**src/rtl/gpu_pkg.sv**
```systemverilog
// Shared GPU definitions: framebuffer geometry defaults, pixel-writer FSM state
// and small arithmetic helpers used by the raster back-end.
package gpu_pkg;

  localparam int GPU_WIDTH       = 640;
  localparam int GPU_HEIGHT      = 480;
  localparam int GPU_WIDTH_BITS  = 10;
  localparam int GPU_HEIGHT_BITS = 9;
  localparam int GPU_ADDR_BITS   = 19;
  localparam int GPU_COLOR_BITS  = 24;
  localparam int GPU_FIFO_DEPTH  = 4;

  typedef enum logic [0:0] {
    WR_IDLE  = 1'b0,
    WR_ISSUE = 1'b1
  } writer_state_e;

  function automatic logic [7:0] sat_inc8(input logic [7:0] value);
    return (value == 8'hFF) ? value : value + 8'd1;
  endfunction

endpackage

```
**src/rtl/gpu_pixel_fifo.sv**
```systemverilog
// Synchronous FIFO for pending framebuffer writes; pointers carry one extra
// wrap bit so full and empty are told apart without a separate counter.
module gpu_pixel_fifo #(
  parameter  int DATA_BITS = 43,
  parameter  int DEPTH     = 4,
  localparam int PTR_BITS  = $clog2(DEPTH)
) (
  input  logic                 clk,
  input  logic                 n_rst,
  input  logic                 push,
  input  logic [DATA_BITS-1:0] push_data,
  input  logic                 pop,
  output logic [DATA_BITS-1:0] pop_data,
  output logic                 full,
  output logic                 empty,
  output logic [PTR_BITS:0]    count
);

  logic [DATA_BITS-1:0] mem_r [DEPTH];
  logic [PTR_BITS:0]    wr_ptr_r;
  logic [PTR_BITS:0]    rd_ptr_r;
  logic                 do_push_s;
  logic                 do_pop_s;

  assign count     = wr_ptr_r - rd_ptr_r;
  assign empty     = (wr_ptr_r == rd_ptr_r);
  assign full      = (count == (PTR_BITS + 1)'(DEPTH));
  assign do_push_s = push & ~full;
  assign do_pop_s  = pop & ~empty;
  assign pop_data  = mem_r[rd_ptr_r[PTR_BITS-1:0]];

  // Read/write pointer registers.
  always_ff @(posedge clk or negedge n_rst) begin
    if (!n_rst) begin
      wr_ptr_r <= '0;
      rd_ptr_r <= '0;
    end else begin
      if (do_push_s) wr_ptr_r <= wr_ptr_r + (PTR_BITS + 1)'(1);
      if (do_pop_s)  rd_ptr_r <= rd_ptr_r + (PTR_BITS + 1)'(1);
    end
  end

  // Storage array; contents are only meaningful between the pointers.
  always_ff @(posedge clk) begin
    if (do_push_s) mem_r[wr_ptr_r[PTR_BITS-1:0]] <= push_data;
  end

endmodule

```
**src/rtl/gpu_pixel_writer.sv**
```systemverilog
// Pixel writer: clips incoming pixels, buffers in-range ones as framebuffer word
// writes, issues them in order and reports flush completion.
module gpu_pixel_writer
  import gpu_pkg::*;
#(
  parameter int WIDTH       = GPU_WIDTH,
  parameter int HEIGHT      = GPU_HEIGHT,
  parameter int WIDTH_BITS  = GPU_WIDTH_BITS,
  parameter int HEIGHT_BITS = GPU_HEIGHT_BITS,
  parameter int ADDR_BITS   = GPU_ADDR_BITS,
  parameter int COLOR_BITS  = GPU_COLOR_BITS,
  parameter int FIFO_DEPTH  = GPU_FIFO_DEPTH
) (
  input  logic                   clk,
  input  logic                   n_rst,
  input  logic                   pix_valid,
  input  logic [WIDTH_BITS-1:0]  pix_x,
  input  logic [HEIGHT_BITS-1:0] pix_y,
  input  logic [COLOR_BITS-1:0]  pix_color,
  output logic                   pix_ready,
  input  logic                   flush,
  output logic                   flush_done,
  output logic                   mem_req,
  output logic [ADDR_BITS-1:0]   mem_addr,
  output logic [COLOR_BITS-1:0]  mem_wdata,
  input  logic                   mem_ack,
  output logic                   idle,
  output logic [7:0]             drop_count
);

  localparam int ENTRY_BITS = ADDR_BITS + COLOR_BITS;
  localparam int CNT_BITS   = $clog2(FIFO_DEPTH) + 1;

  writer_state_e         state_r;
  writer_state_e         state_next_s;
  logic                  ready_en_r;
  logic                  flush_pending_r;
  logic [7:0]            drop_count_r;
  logic                  full_s;
  logic                  empty_s;
  logic [CNT_BITS-1:0]   count_s;
  logic [ENTRY_BITS-1:0] head_s;
  logic [ENTRY_BITS-1:0] entry_s;
  logic [ADDR_BITS-1:0]  addr_s;
  logic                  in_range_s;
  logic                  accept_s;
  logic                  push_s;
  logic                  drop_s;
  logic                  issue_s;
  logic                  pop_s;
  logic                  last_pop_s;
  logic                  idle_s;
  logic                  flush_done_s;

  assign in_range_s = (32'(pix_x) < 32'(WIDTH)) && (32'(pix_y) < 32'(HEIGHT));
  assign addr_s     = ADDR_BITS'(pix_y) * ADDR_BITS'(WIDTH) + ADDR_BITS'(pix_x);
  assign entry_s    = {addr_s, pix_color};

  // No pass-through: a pop in the same cycle does not reopen a full buffer.
  assign pix_ready  = ready_en_r & ~full_s;
  assign accept_s   = pix_valid & pix_ready;
  assign push_s     = accept_s & in_range_s;
  assign drop_s     = accept_s & ~in_range_s;

  assign issue_s    = (state_r == WR_ISSUE);
  assign pop_s      = issue_s & mem_ack;
  assign last_pop_s = pop_s & (count_s == CNT_BITS'(1));
  assign idle_s     = ~issue_s & empty_s;
  assign flush_done_s = flush_pending_r & idle_s;

  gpu_pixel_fifo #(
    .DATA_BITS (ENTRY_BITS),
    .DEPTH     (FIFO_DEPTH)
  ) u_fifo (
    .clk       (clk),
    .n_rst     (n_rst),
    .push      (push_s),
    .push_data (entry_s),
    .pop       (pop_s),
    .pop_data  (head_s),
    .full      (full_s),
    .empty     (empty_s),
    .count     (count_s)
  );

  // Next-state logic; entering ISSUE on the push itself gives a one-cycle request latency.
  always_comb begin
    state_next_s = state_r;
    case (state_r)
      WR_IDLE: begin
        if (push_s | ~empty_s) state_next_s = WR_ISSUE;
        else                   state_next_s = WR_IDLE;
      end
      WR_ISSUE: begin
        if (last_pop_s & ~push_s) state_next_s = WR_IDLE;
        else                      state_next_s = WR_ISSUE;
      end
      default: state_next_s = WR_IDLE;
    endcase
  end

  // State, ready enable, flush tracking and clip counter registers.
  always_ff @(posedge clk or negedge n_rst) begin
    if (!n_rst) begin
      state_r         <= WR_IDLE;
      ready_en_r      <= 1'b0;
      flush_pending_r <= 1'b0;
      drop_count_r    <= 8'd0;
    end else begin
      state_r    <= state_next_s;
      ready_en_r <= 1'b1;
      if (flush_done_s) flush_pending_r <= 1'b0;
      else if (flush)   flush_pending_r <= 1'b1;
      if (drop_s) drop_count_r <= sat_inc8(drop_count_r);
    end
  end

  assign mem_req    = issue_s;
  assign mem_addr   = issue_s ? head_s[ENTRY_BITS-1:COLOR_BITS] : {ADDR_BITS{1'b0}};
  assign mem_wdata  = issue_s ? head_s[COLOR_BITS-1:0] : {COLOR_BITS{1'b0}};
  assign idle       = idle_s;
  assign flush_done = flush_done_s;
  assign drop_count = drop_count_r;

endmodule
```
**config.mk**
```make
export PLATFORM = asap7
export DESIGN_NAME = gpu_pixel_writer
export DESIGN_NICKNAME = d
export VERILOG_FILES = /design/src/rtl/gpu_pkg.sv /design/src/rtl/gpu_pixel_fifo.sv /design/src/rtl/gpu_pixel_writer.sv
export SDC_FILE = /design/constraint.sdc
export NUM_CORES = 1
export LEC_CHECK = 0
export BUFFER_PORTS_ARGS = -buffer_cell BUFx2_ASAP7_75t_R
export CAP_MARGIN = 20
export CORE_ASPECT_RATIO = 1.75
export CORE_MARGIN = 1
export CORE_UTILIZATION = 40
export CORNER = TC
export DETAILED_ROUTE_END_ITERATION = 10
export GPL_ROUTABILITY_DRIVEN = 0
export PLACE_DENSITY_LB_ADDON = 0.12
export SLEW_MARGIN = 20
export SYNTH_ARGS = -nofsm -noshare
export SYNTH_HDL_FRONTEND = slang
export SYNTH_SLANG_ARGS = --single-unit
```
**constraint.sdc**
```tcl
# times in ps, capacitances in fF
create_clock -name clk -period 380 [get_ports clk]
set_input_delay 19 -clock clk [delete_from_list [all_inputs] [get_ports clk]]
set_output_delay 19 -clock clk [all_outputs]
set_load 2 [all_outputs]
```
== After elaboration in Yosys (flattened, before gate mapping) ==
Memory sizes are Yosys's and may differ from the RTL's.
Index checks and enable logic that the tools add are counted.
W data, S select, Z words.

* $mul: 1
* Mux-type cells: 9
* Reduce and logical (&&, ||, !) cells: 3
* $lt $le $gt $ge: 2
* Bitwise operators: 18
* $add $sub $neg: 5
* Equality and inequality tests: 4

{| class="wikitable"
|+ Operators by type and width
! operator !! number
|-
| $mux W24 || 1
|-
| $add A19 B10 Y19 || 1
|-
| $mux W19 || 1
|-
| $mul A9 B3 Y12 const B || 1
|-
| $and A1 B1 Y1 || 11
|-
| $lt A10 B10 Y1 const B || 1
|-
| $lt A9 B9 Y1 const B || 1
|-
| $add A8 B1 Y8 const B || 1
|-
| $eq A8 B8 Y1 const B || 1
|-
| $add A3 B1 Y3 const B || 2
|-
| $mux W1 || 6
|-
| $not A1 Y1 || 6
|-
| $eq A3 B1 Y1 const B || 1
|-
| $eq A3 B3 Y1 || 1
|-
| $eq A3 B3 Y1 const B || 1
|-
| $sub A3 B3 Y3 || 1
|-
| $pmux W1 S2 || 1
|-
| $reduce_and A2 Y1 || 1
|-
| $reduce_bool A2 Y1 || 1
|-
| $logic_and A1 B1 Y1 || 1
|-
| $or A1 B1 Y1 || 1
|}

* Output and inout bits: 55
* Memories: 1
* Bits in registers: 17
* Bits in writable memories: 172

{| class="wikitable"
|+ Memory list
! memory !! depth !! width !! read ports !! clocked after memory_dff !! wr ports !! RTL line !! RTL
|-
| u_fifo.mem_r || 4 || 43 || 1 || 0 || 1 || gpu_pixel_fifo.sv:19 || <nowiki>logic [DATA_BITS-1:0] mem_r [DEPTH];</nowiki>
|}

== Longest topological paths before layout ==
Gate-level depths: netlist of the first run.

* Depth after elaboration: 10
* Gate-level depth with buffers: 12
* Depth with buffers taken out: 11

== Hierarchy ==
A second synthesis of the first run with hierarchy kept.

* Cell total of the unflattened synthesis: 1253
* Area total of the unflattened synthesis: 152.565 µm²

{| class="wikitable"
|+ Modules (own cells, without submodules)
! module !! sequential area each (µm²) !! times used !! area an instance (µm²) !! cells each
|-
| gpu_pixel_fifo || 52.430 || 1 || 128.187 || 1043
|-
| gpu_pixel_writer || 4.170 || 1 || 24.378 || 210
|}

== Worst setup path before layout of the first run ==
OpenSTA, ideal clock, no wires.

* Path kind: input-to-reg
* Start: input pix_y[3]
* End: memory u_fifo.mem_r[2][42]
* Path slack: -35.7 ps
* Buffers on the path: 1
* Arrival time: 394.1 ps
* Stages: 12
* Data required time: 358.4 ps
* Setup time: 21.6 ps
* Cells stage by stage: BUFx3 -> XNOR2x2 -> NOR2x1 -> FAx1 -> XNOR2x1 -> XNOR2x2 -> XNOR2x2 -> NOR2x1 -> NAND2x1 -> OR4x2 -> OR3x2 -> AOI22x1

* Word-level cells in the longest chain between the ends: 6

{| class="wikitable"
|+ RTL lines
! what !! RTL line !! RTL
|-
| from (decl) || gpu_pixel_writer.sv:18 || <nowiki>input logic [HEIGHT_BITS-1:0] pix_y,</nowiki>
|-
| parallel branches: the longest is 6 deep, another holds $add A19 B10 Y19 || - ||
|-
| to (decl) || gpu_pixel_fifo.sv:19 ||
|}

Parallel ways; which one is timed is not known.

== Final worst setup path of the first run ==
* Start: register u_fifo.rd_ptr_r[1]
* End: output mem_addr[15]

* Word-level cells in the longest chain between the ends: 2

{| class="wikitable"
|+ RTL lines
! what !! RTL line !! RTL
|-
| from (decl) || gpu_pixel_fifo.sv:21 || <nowiki>logic [PTR_BITS:0] rd_ptr_r;</nowiki>
|-
| from (signal assigned) || gpu_pixel_fifo.sv:39 || <nowiki>if (do_pop_s) rd_ptr_r <= rd_ptr_r + (PTR_BITS + 1)'(1);</nowiki>
|-
| $mem_v2 Z4 W43 || - ||
|-
| $mux W19 || gpu_pixel_writer.sv:119 || <nowiki>assign mem_addr = issue_s ? head_s[ENTRY_BITS-1:COLOR_BITS] : {ADDR_BITS{1'b0}};</nowiki>
|-
| to (decl) || gpu_pixel_writer.sv:24 || <nowiki>output logic [ADDR_BITS-1:0] mem_addr,</nowiki>
|}

Every way passes these cells.

==> results of run 1 <==
-- where the power goes --
part	internal, mW	total (mW)	switching, mW
Sequential	1.14	1.33	0.181
Combinational	1.08	1.90	0.821
Clock	0.343	0.618	0.274
-- through the flow --
stage               TNS (ps)  utilization  hold WS [ps]  instances  instance area [um^2]
finish                     0        0.505          2.77       1558                   175
detailed placement      -170        0.441          32.6       1381                   153
CTS                        0        0.494        0.0405       1545                   171
global route           -50.2        0.505          2.27       1558                   175
global placement        -157        0.441          31.7       1381                   153
floorplan               -287            -         -2.16       1124                   141
-- cells by family (layout without fill, tap and decap cells) --
logic type,count (synthesis),in the layout,synth area share
other cells,1,18,0.000313
xor+xnor,37,37,0.0426
fa+ha+maj,4,4,0.00532
flops,189,189,0.405
buf+inv,191,443,0.0774
simple gates,340,340,0.215
compound gates,345,345,0.255
-- cells in the mapped netlist (16+ instances only) --
master         n  area, um^2
AND2x2        78        6.82
AO21x1       139        12.2
BUFx2         72        5.25
DFFASRHQNx1   17        6.44
DFFHQNx1     172        50.2
INVx1        112        4.90
NAND2x1      122        10.7
NOR2x1        83        7.26
OA211x2       94        11.0
OA21x2        81        8.27
OR2x2         16        1.40
OR3x1         21        1.84
XNOR2x2       23        3.69
-- cell type report --
class                   instances  area (um^2)  area share
multi-input cells             726         72.5       0.415
flip-flops and latches        189         56.6       0.324
repair buffers                299         26.0       0.149
clock buffers                  19         5.72      0.0327
well taps                     182         5.31      0.0304
inverters                     112         4.90      0.0280
clock inverters                13         2.95      0.0169
tie cells                      18        0.787     0.00451
-- sequential cells by signal, indices dropped and copies added, names as in the netlist --
register / count
u_fifo.mem_r: 172
drop_count: 8
u_fifo.rd_ptr_r: 3
u_fifo.wr_ptr_r: 3
flush_pending_r: 1
mem_req: 1
ready_en_r: 1
-- routing by layer --
layer / vias up / global-route usage
M3: 350 / 0.196
M7: - / 0
M5: 0 / 0.0226
M4: 63 / 0.0172
M6: 0 / 0
M1: 4142 / -
M2: 5614 / 0.177
-- final timing paths --
path,from,endpoint
max,u_fifo.rd_ptr_r[1],mem_addr[15]
min,pix_color[8],u_fifo.mem_r[0][8]
max reg2reg,u_fifo.rd_ptr_r[1],u_fifo.mem_r[1][12]
min reg2reg,u_fifo.mem_r[2][42],u_fifo.mem_r[2][42]
max in group asynchronous,n_rst,u_fifo.wr_ptr_r[1]
min in group asynchronous,n_rst,drop_count[1]
-- critical path, stage by stage (launching register included) --
cell and delay, ps:
DFFASRHQNx1 76, BUFx24 42, BUFx10 49, NAND2x1 11
OA211x2 28, OA21x2 22, BUFx2 21
-- what timing repair did --
item                       in CTS  in global routing
setup buffers                   0                  2
hold endpoints to repair      147                  0
cloned                          0                 10
resized for setup               8                 23
setup endpoints to repair      43                 49
pin swaps                       0                  1
hold buffers                  132                  0
==> metrics.txt, run 1 <==
worst skew pair latency=about 81 ps; dpl ws=-18.9 ps; r2r setup slk=between 10 and 15 ps; CORE AREA=346 um^2; FF+latch count, synth=about 190; num rows=91; WL M3=between 1500 and 2000 um; status=completed; Tot Pwr=3.84 mW; pin count of the biggest net entering global routing=between 150 and 200; Total Routed Length=between 3000 and 4000 um; min cycle time layout=377 ps; total gr overflow=0; Synth-to-Final Area Change=25.0%; most common cell after layout, fill and taps aside=BUFx2; dominant synthesized flop cell=DFFHQNx1; final layout net count=~1400; R2R cell count=9; Mapped Cells=approximately 1100; Max Fclk=2650 MHz; DIE AREA=between 400 and 500 um^2; CTS sink count=between 150 and 200; worst-margin pin slew=127 ps; sequential share of the synthesized area=0.405; vias in the first global route=a little under 10000; first-pass GRT wire length=4750 um; hpwl dp=~1900 um; Final Cycle Share=0.992; # DRC=0; maximum fanout along the worst path=56; count of different cell masters after synthesis=39; Root Buffer=BUFx8; layout cell share with drive strength beyond 1=0.471; Hold Vio Cnt, Final=0; Die W=between 15 and 20 um; skew final=between 8 and 9 ps; Iter 0 DRT Violations=roughly 170; # diodes=0; uppermost layer routed=M5; Cell Pwr Density=22000 mW/mm^2; Worst VDD drop=just under 6 mV; Leak=approximately 150 nW; hold crit path type=input pin to flip-flop; DR pass1 iterations=4; I/O pin total=103; Die H=between 20 and 30 um; CTS Buf Count=17; synthesized area=between 100 and 150 um^2; wire length on M2=around 1200 um; Syn Area/Cell=0.126 um^2; Critical Path Source Type=flip-flop; Max Cap Viol=0; Port Buffers=102; M4 wire len=approximately 160 um; CP arrival=358 ps; Final setup viols=0; Tot GR Track Use=0.0858; pins over their slew limit=0; commonest cells after routing, fill and taps aside=BUFx2 (230), DFFHQNx1 (172), AO21x1 (139); Worst Path Required=361 ps; Final WS setup=~2.9 ps; Post-synth ARST share=0.0899; Slew HR=0.602; Ys Warns=1; htree depth=4; CP Capture Type=output pin; unrepaired setup endpoints after global routing=true; DR vias/cell=roughly 6.5; Starting Density=0.404; CTS clk-pin slew, worst paths=between 15 and 20 ps; Hold Path Stages=4; Via Count=about 10000; WL/cell=between 1.5 and 2 um; TritonCTS clock tree=built; Critical Setup Path Class=flip-flop to output pin; fillers=1914; clk buf depth=2; Routed Antenna Nets=0
No activity file was read; power rests on OpenSTA's default activity.
==> run 2, diff against run 1 <==
--- a/config.mk
+++ b/config.mk
@@ -11,9 +11,11 @@
 export CORE_MARGIN = 1
 export CORE_UTILIZATION = 40
 export CORNER = TC
+export CTS_BUF_LIST = BUFx8_ASAP7_75t_R
 export DETAILED_ROUTE_END_ITERATION = 10
 export GPL_ROUTABILITY_DRIVEN = 0
-export PLACE_DENSITY_LB_ADDON = 0.12
+export PLACE_DENSITY = 0.58
+export SETUP_SLACK_MARGIN = 15.0
 export SLEW_MARGIN = 20
 export SYNTH_ARGS = -nofsm -noshare
 export SYNTH_HDL_FRONTEND = slang
==> run 2 against run 1 <==
  * Register-to-register slack better by 2 ps
  * Utilization is 2.5 points lower
  * Hold slack worse by 1.1 ps
  * Total power is 7.4% lower
  * Clock power is 37% lower
  * Wire length is 0.32% higher
  * Final cell count is 4.4% lower
  * Via count is 3.3% lower
  * Sequential power hardly changed
  * Largest cell class unchanged
  * Highest routed layer unchanged
  * Non-clock buffer count is 68 lower
  * Die area stayed put
  * Sequential cell count stayed put
==> metrics.txt, run 2 (synthesis gave the netlist of run 1 again) <==
unrepaired setup endpoints after global routing=true; htree depth=4; Port Buffers=approximately 100; CP Capture Type=flip-flop; Via Count=between 9000 and 10000; total gr overflow=0; Die W=16.1 um; CTS Buf Count=17; fillers=slightly below 2000; min cycle time layout=roughly 370 ps; hpwl dp=roughly 1900 um; Reg-to-Reg Start=u_fifo.rd_ptr_r[1]; Tot GR Track Use=0.0831; worst path bufs/invs=2; Worst Path Required=440 ps; CP max-delay cell=DFFASRHQNx1; pin count of the biggest net entering global routing=roughly 180; Final Util=0.479; skew final=6.96 ps; Cell Pwr Density=approximately 21000 mW/mm^2; status=completed; Critical Path Source Type=flip-flop; # diodes=0; I/O pin total=around 100; Root Buffer=BUFx8; Tot Pwr=between 3 and 4 mW; critical path's top delay family=simple AND/OR/NAND/NOR gates; layout cell share with drive strength beyond 1=0.456; Routed Antenna Nets=0; worst-margin pin slew=115 ps; Leak=roughly 140 nW; Max Cap Viol=0; pins over their slew limit=0; CP arrival=~430 ps; Worst VDD drop=around 4.8 mV; WL/cell=2.10 um; Hold Vio Cnt, Final=0; Max Fclk=between 2000 and 3000 MHz; CORE AREA=346 um^2; Synth-to-Final Area Change=18.7%; Final Cycle Share=0.964; # DRC=0; crit path launch=u_fifo.rd_ptr_r[1]; vias in the first global route=just over 9000; Total Routed Length=around 3100 um; Final setup viols=0; Starting Density=0.404; Critical Setup Path Class=flip-flop to flip-flop; most common cell after layout, fill and taps aside=DFFHQNx1; Iter 0 DRT Violations=between 100 and 150; worst-path cell chain=BUFx3 > XOR2x2 > NOR2x2 > AOI211x1 > AND2x4 > AND3x1 > BUFx16f > NOR2x1 > AO21x1; final layout net count=about 1300; CTS clk-pin slew, worst paths=~22 ps; DIE AREA=between 400 and 500 um^2; DR pass1 iterations=5; commonest cells after routing, fill and taps aside=DFFHQNx1 (172), BUFx2 (170), AO21x1 (139); num rows=~90; TritonCTS clock tree=built; worst skew pair latency=about 68 ps; clk buf depth=2; first-pass GRT wire length=4560 um; Slew HR=0.640; slowest stage delay, CP=80 ps; CTS sink count=about 190; max reg flops=between 150 and 200; hold crit path type=input pin to async pin; Die H=around 27 um; DR vias/cell=between 6 and 7; maximum fanout along the worst path=66
[run 2: worst paths after layout]
kind	to	slack, ps	cells past startpoint
max in group asynchronous	u_fifo.wr_ptr_r[0]	351	4
min	drop_count[4]	2	4
min reg2reg	u_fifo.mem_r[1][32]	53	1
max	u_fifo.mem_r[0][0]	14	9
min in group clk	u_fifo.mem_r[3][26]	8	4
max reg2reg	u_fifo.mem_r[0][0]	14	9
[run 2: final cells by class]
type,instances,area (um^2),share of cell area
tie cells,18,0.787,0.00474
clock buffers,17,2.97,0.0179
flip-flops and latches,189,56.6,0.341
multi-input cells,726,73.5,0.443
inverters,112,4.91,0.0296
repair buffers,231,20.6,0.124
clock inverters,15,1.22,0.00738
well taps,182,5.31,0.0320
[run 2: power by group]
part	leakage [nW]	internal (mW)	switching, mW
Sequential	42.5	1.14	0.190
Combinational	93.6	1.02	0.818
Clock	5.44	0.169	0.221
Total	142	2.33	1.23
[run 2: tightest hold or removal path, delay by kind of cell]
family / cells / cell delay (ps)
buf+inv: 4 / 86
[run 2: stage by stage]
step | hold WS (ps) | cells | cell area (um^2) | setup WS, ps | TNS (ps)
finish | 1.71 | 1490 | 166 | 13.5 | 0
global route | 1.37 | 1490 | 166 | 3.19 | 0
CTS | 1.70 | 1472 | 161 | 14.4 | 0
detailed placement | 32.7 | 1371 | 152 | -31.0 | -335
global placement | 32.4 | 1371 | 152 | -29.0 | -296
floorplan | -2.16 | 1124 | 141 | -28.7 | -284
[run 2: per-layer routing]
layer / wire [um] / global-route usage / vias up
M5: 66 / 0.0210 / 0
M6: 0 / 0 / 0
M7: 0 / 0 / -
M2: 1200 / 0.171 / 5404
M1: - / - / 4005
M3: 1670 / 0.187 / 365
M4: 183 / 0.0212 / 64
[run 2: what timing repair did]
action / in CTS / in global routing
endpoints found under the setup margin: 43 / 114
pin swaps: 0 / 10
hold endpoints to repair: 144 / 0
cloned: 0 / 8
hold buffers: 69 / 0
gates resized for setup: 10 / 42
setup buffers: 0 / 9
==> run 3, diff against run 2 <==
--- a/config.mk
+++ b/config.mk
@@ -6,8 +6,7 @@
 export NUM_CORES = 1
 export LEC_CHECK = 0
 export BUFFER_PORTS_ARGS = -buffer_cell BUFx2_ASAP7_75t_R
-export CAP_MARGIN = 20
-export CORE_ASPECT_RATIO = 1.75
+export CAP_MARGIN = 10
 export CORE_MARGIN = 1
 export CORE_UTILIZATION = 40
 export CORNER = TC
==> run 3 against run 2 <==
  * The flow now finishes with violations (setup timing)
  * Via count shrank 0.46%
  * Clock skew shrank 2.3 ps
  * Clock power grew 6.4%
  * Sequential share of layout area grew 1.0 points
  * First-iteration DRC count grew 58%
==> metrics.txt, run 3 (synthesis gave the netlist of run 1 again) <==
CP Capture Type=output pin; Sw Share=0.341; Root Buffer=BUFx8; htree depth=4; Hold Vio Cnt, Final=0; Leak=between 100 and 150 nW; final layout net count=1337; CP arrival=approximately 380 ps; Die W=20.7 um; hold crit path type=input pin to flip-flop; I/O pin total=between 100 and 150; Final Util=0.471; Routed Antenna Nets=0; worst hold slack=roughly 5.3 ps; first-pass GRT wire length=approximately 4500 um; clk buf depth=2; cell-internal power=roughly 2.3 mW; Final setup viols=21; net load switching power=approximately 1.2 mW; unrepaired setup endpoints after global routing=true; Iter 0 DRT Violations=about 200; Via Count=9793; Post-CTS Setup Bufs=0; Max Cap Viol=0; Final WS setup=-20.8 ps; Gate power share=0.497; M3 Use GR=0.158; Tot Pwr=3.44 mW; Cell Pwr Density=about 21000 mW/mm^2; CTS clk-pin slew, worst paths=just under 20 ps; Synth-to-Final Area Change=15.2%; DR vias/cell=6.83; layout cell share with drive strength beyond 1=0.438; Slew HR=0.256; Die H=just over 20 um; violated checks=setup timing; WL M3=between 1000 and 1500 um; maximum fanout along the worst path=approximately 180; vias in the first global route=8823; CTS sink count=between 150 and 200; CP max-delay cell=DFFASRHQNx1; most common cell after layout, fill and taps aside=DFFHQNx1; hpwl dp=1790 um; # DRC=0; Post-DP Area=roughly 150 um^2; Max Fclk=roughly 2500 MHz; skew final=about 4.7 ps; Worst Path Required=between 300 and 400 ps; Tot GR Track Use=0.0815; dpl ws=-28.5 ps; WL/cell=roughly 2.0 um; DR pass1 iterations=4; clock power share=0.121; DIE AREA=428 um^2; total gr overflow=0; fin area=between 150 and 200 um^2; Total Routed Length=between 2000 and 3000 um; # diodes=0; M4 wire len=approximately 170 um; busiest grt layer=M2; pin count of the biggest net entering global routing=roughly 180; TritonCTS clock tree=built; CORE AREA=approximately 340 um^2; Starting Density=0.409; pins over their slew limit=0; GR M2 Demand/Resource=0.202; worst-path cell chain=BUFx16f > NAND2x1 > OA211x2 > OA21x2 > BUFx2; CTS Buf Count=17; Critical Path Source Type=flip-flop; max reg flops=172; num rows=68; worst skew pair latency=66 ps; Critical Setup Path Class=flip-flop to output pin; worst-margin pin slew=approximately 240 ps; wire length on M2=roughly 1300 um; commonest cells after routing, fill and taps aside=DFFHQNx1 (172), BUFx2 (170), AO21x1 (139); GR Util M4=0.0204; min cycle time layout=401 ps; status=complete, but fails checks; Worst VDD drop=between 6 and 7 mV; share of power burned in registers=0.383; Port Buffers=between 100 and 150; fillers=around 1800; Final Cycle Share=1.05; slowest stage delay, CP=76 ps
[run 3: cell types whose count changed in the layout (fill, tap and decap cells not counted), moves of 4 or more]
cell	previous run	this run
NAND2x1	109	122
NAND2x2	13	0
NOR2x1	78	83
NOR2x2	5	0
BUFx16f	5	1
[run 3: metrics by stage]
step                instances  setup TNS, ps
floorplan                1124           -284
global placement         1333           -228
detailed placement       1333           -287
CTS                      1432              0
global route             1434              0
finish                   1434           -256
[run 3: worst max-delay path: cells and delay by family, from the launching register on]
family | cells | cell delay, ps
buffers and inverters | 2 | 68
AO/OA/AOI/OAI | 2 | 57
flip-flops | 1 | 76
AND/OR/NAND/NOR | 1 | 46
[run 3: what timing repair did]
action                     4_1_cts  5_1_grt
hold endpoints to repair       144        0
gates cloned                     0        2
resized for setup                6       11
setup endpoints to repair       43       87
hold buffers                    68        0
[run 3: power by group through the flow]
stage | clock (mW) | combinational, mW | sequential [mW]
after detailed placement | 0 | 1.69 | 1.34
after CTS | 0.422 | 1.71 | 1.32
after global placement | 0 | 1.69 | 1.34
after floorplan | 0 | 1.38 | 1.33
after global routing | 0.437 | 1.80 | 1.33
final | 0.415 | 1.71 | 1.32
[run 3: per-layer routing]
metal	vias up	part of all wire
M1	3986	-
M2	5355	0.45
M3	378	0.47
M4	74	0.059
M5	0	0.020
M6	0	0
M7	-	0
[run 3: path summary, 6_finish.rpt]
kind	start	end	slack (ps)	depth (start not counted)
max	u_fifo.rd_ptr_r[1]	mem_wdata[10]	-21	5
min	flush	flush_pending_r	5	5
max reg2reg	u_fifo.rd_ptr_r[1]	u_fifo.mem_r[2][41]	26	8
min reg2reg	u_fifo.mem_r[3][42]	u_fifo.mem_r[3][42]	53	1
max in group asynchronous	n_rst	drop_count[7]	345	4
min in group asynchronous	n_rst	drop_count[2]	9	4
[run 3: layout make-up]
| type | instances | area (um^2) | area share |
|---|---|---|---|
| tie | 18 | 0.787 | 0.00489 |
| multi-input combinational | 726 | 72.5 | 0.450 |
| clock buffer | 20 | 3.50 | 0.0217 |
| timing repair buffer | 222 | 17.8 | 0.111 |
| clock inverter | 11 | 1.05 | 0.00652 |
| tap | 136 | 3.97 | 0.0246 |
| inverter | 112 | 4.90 | 0.0304 |
| sequential | 189 | 56.6 | 0.351 |
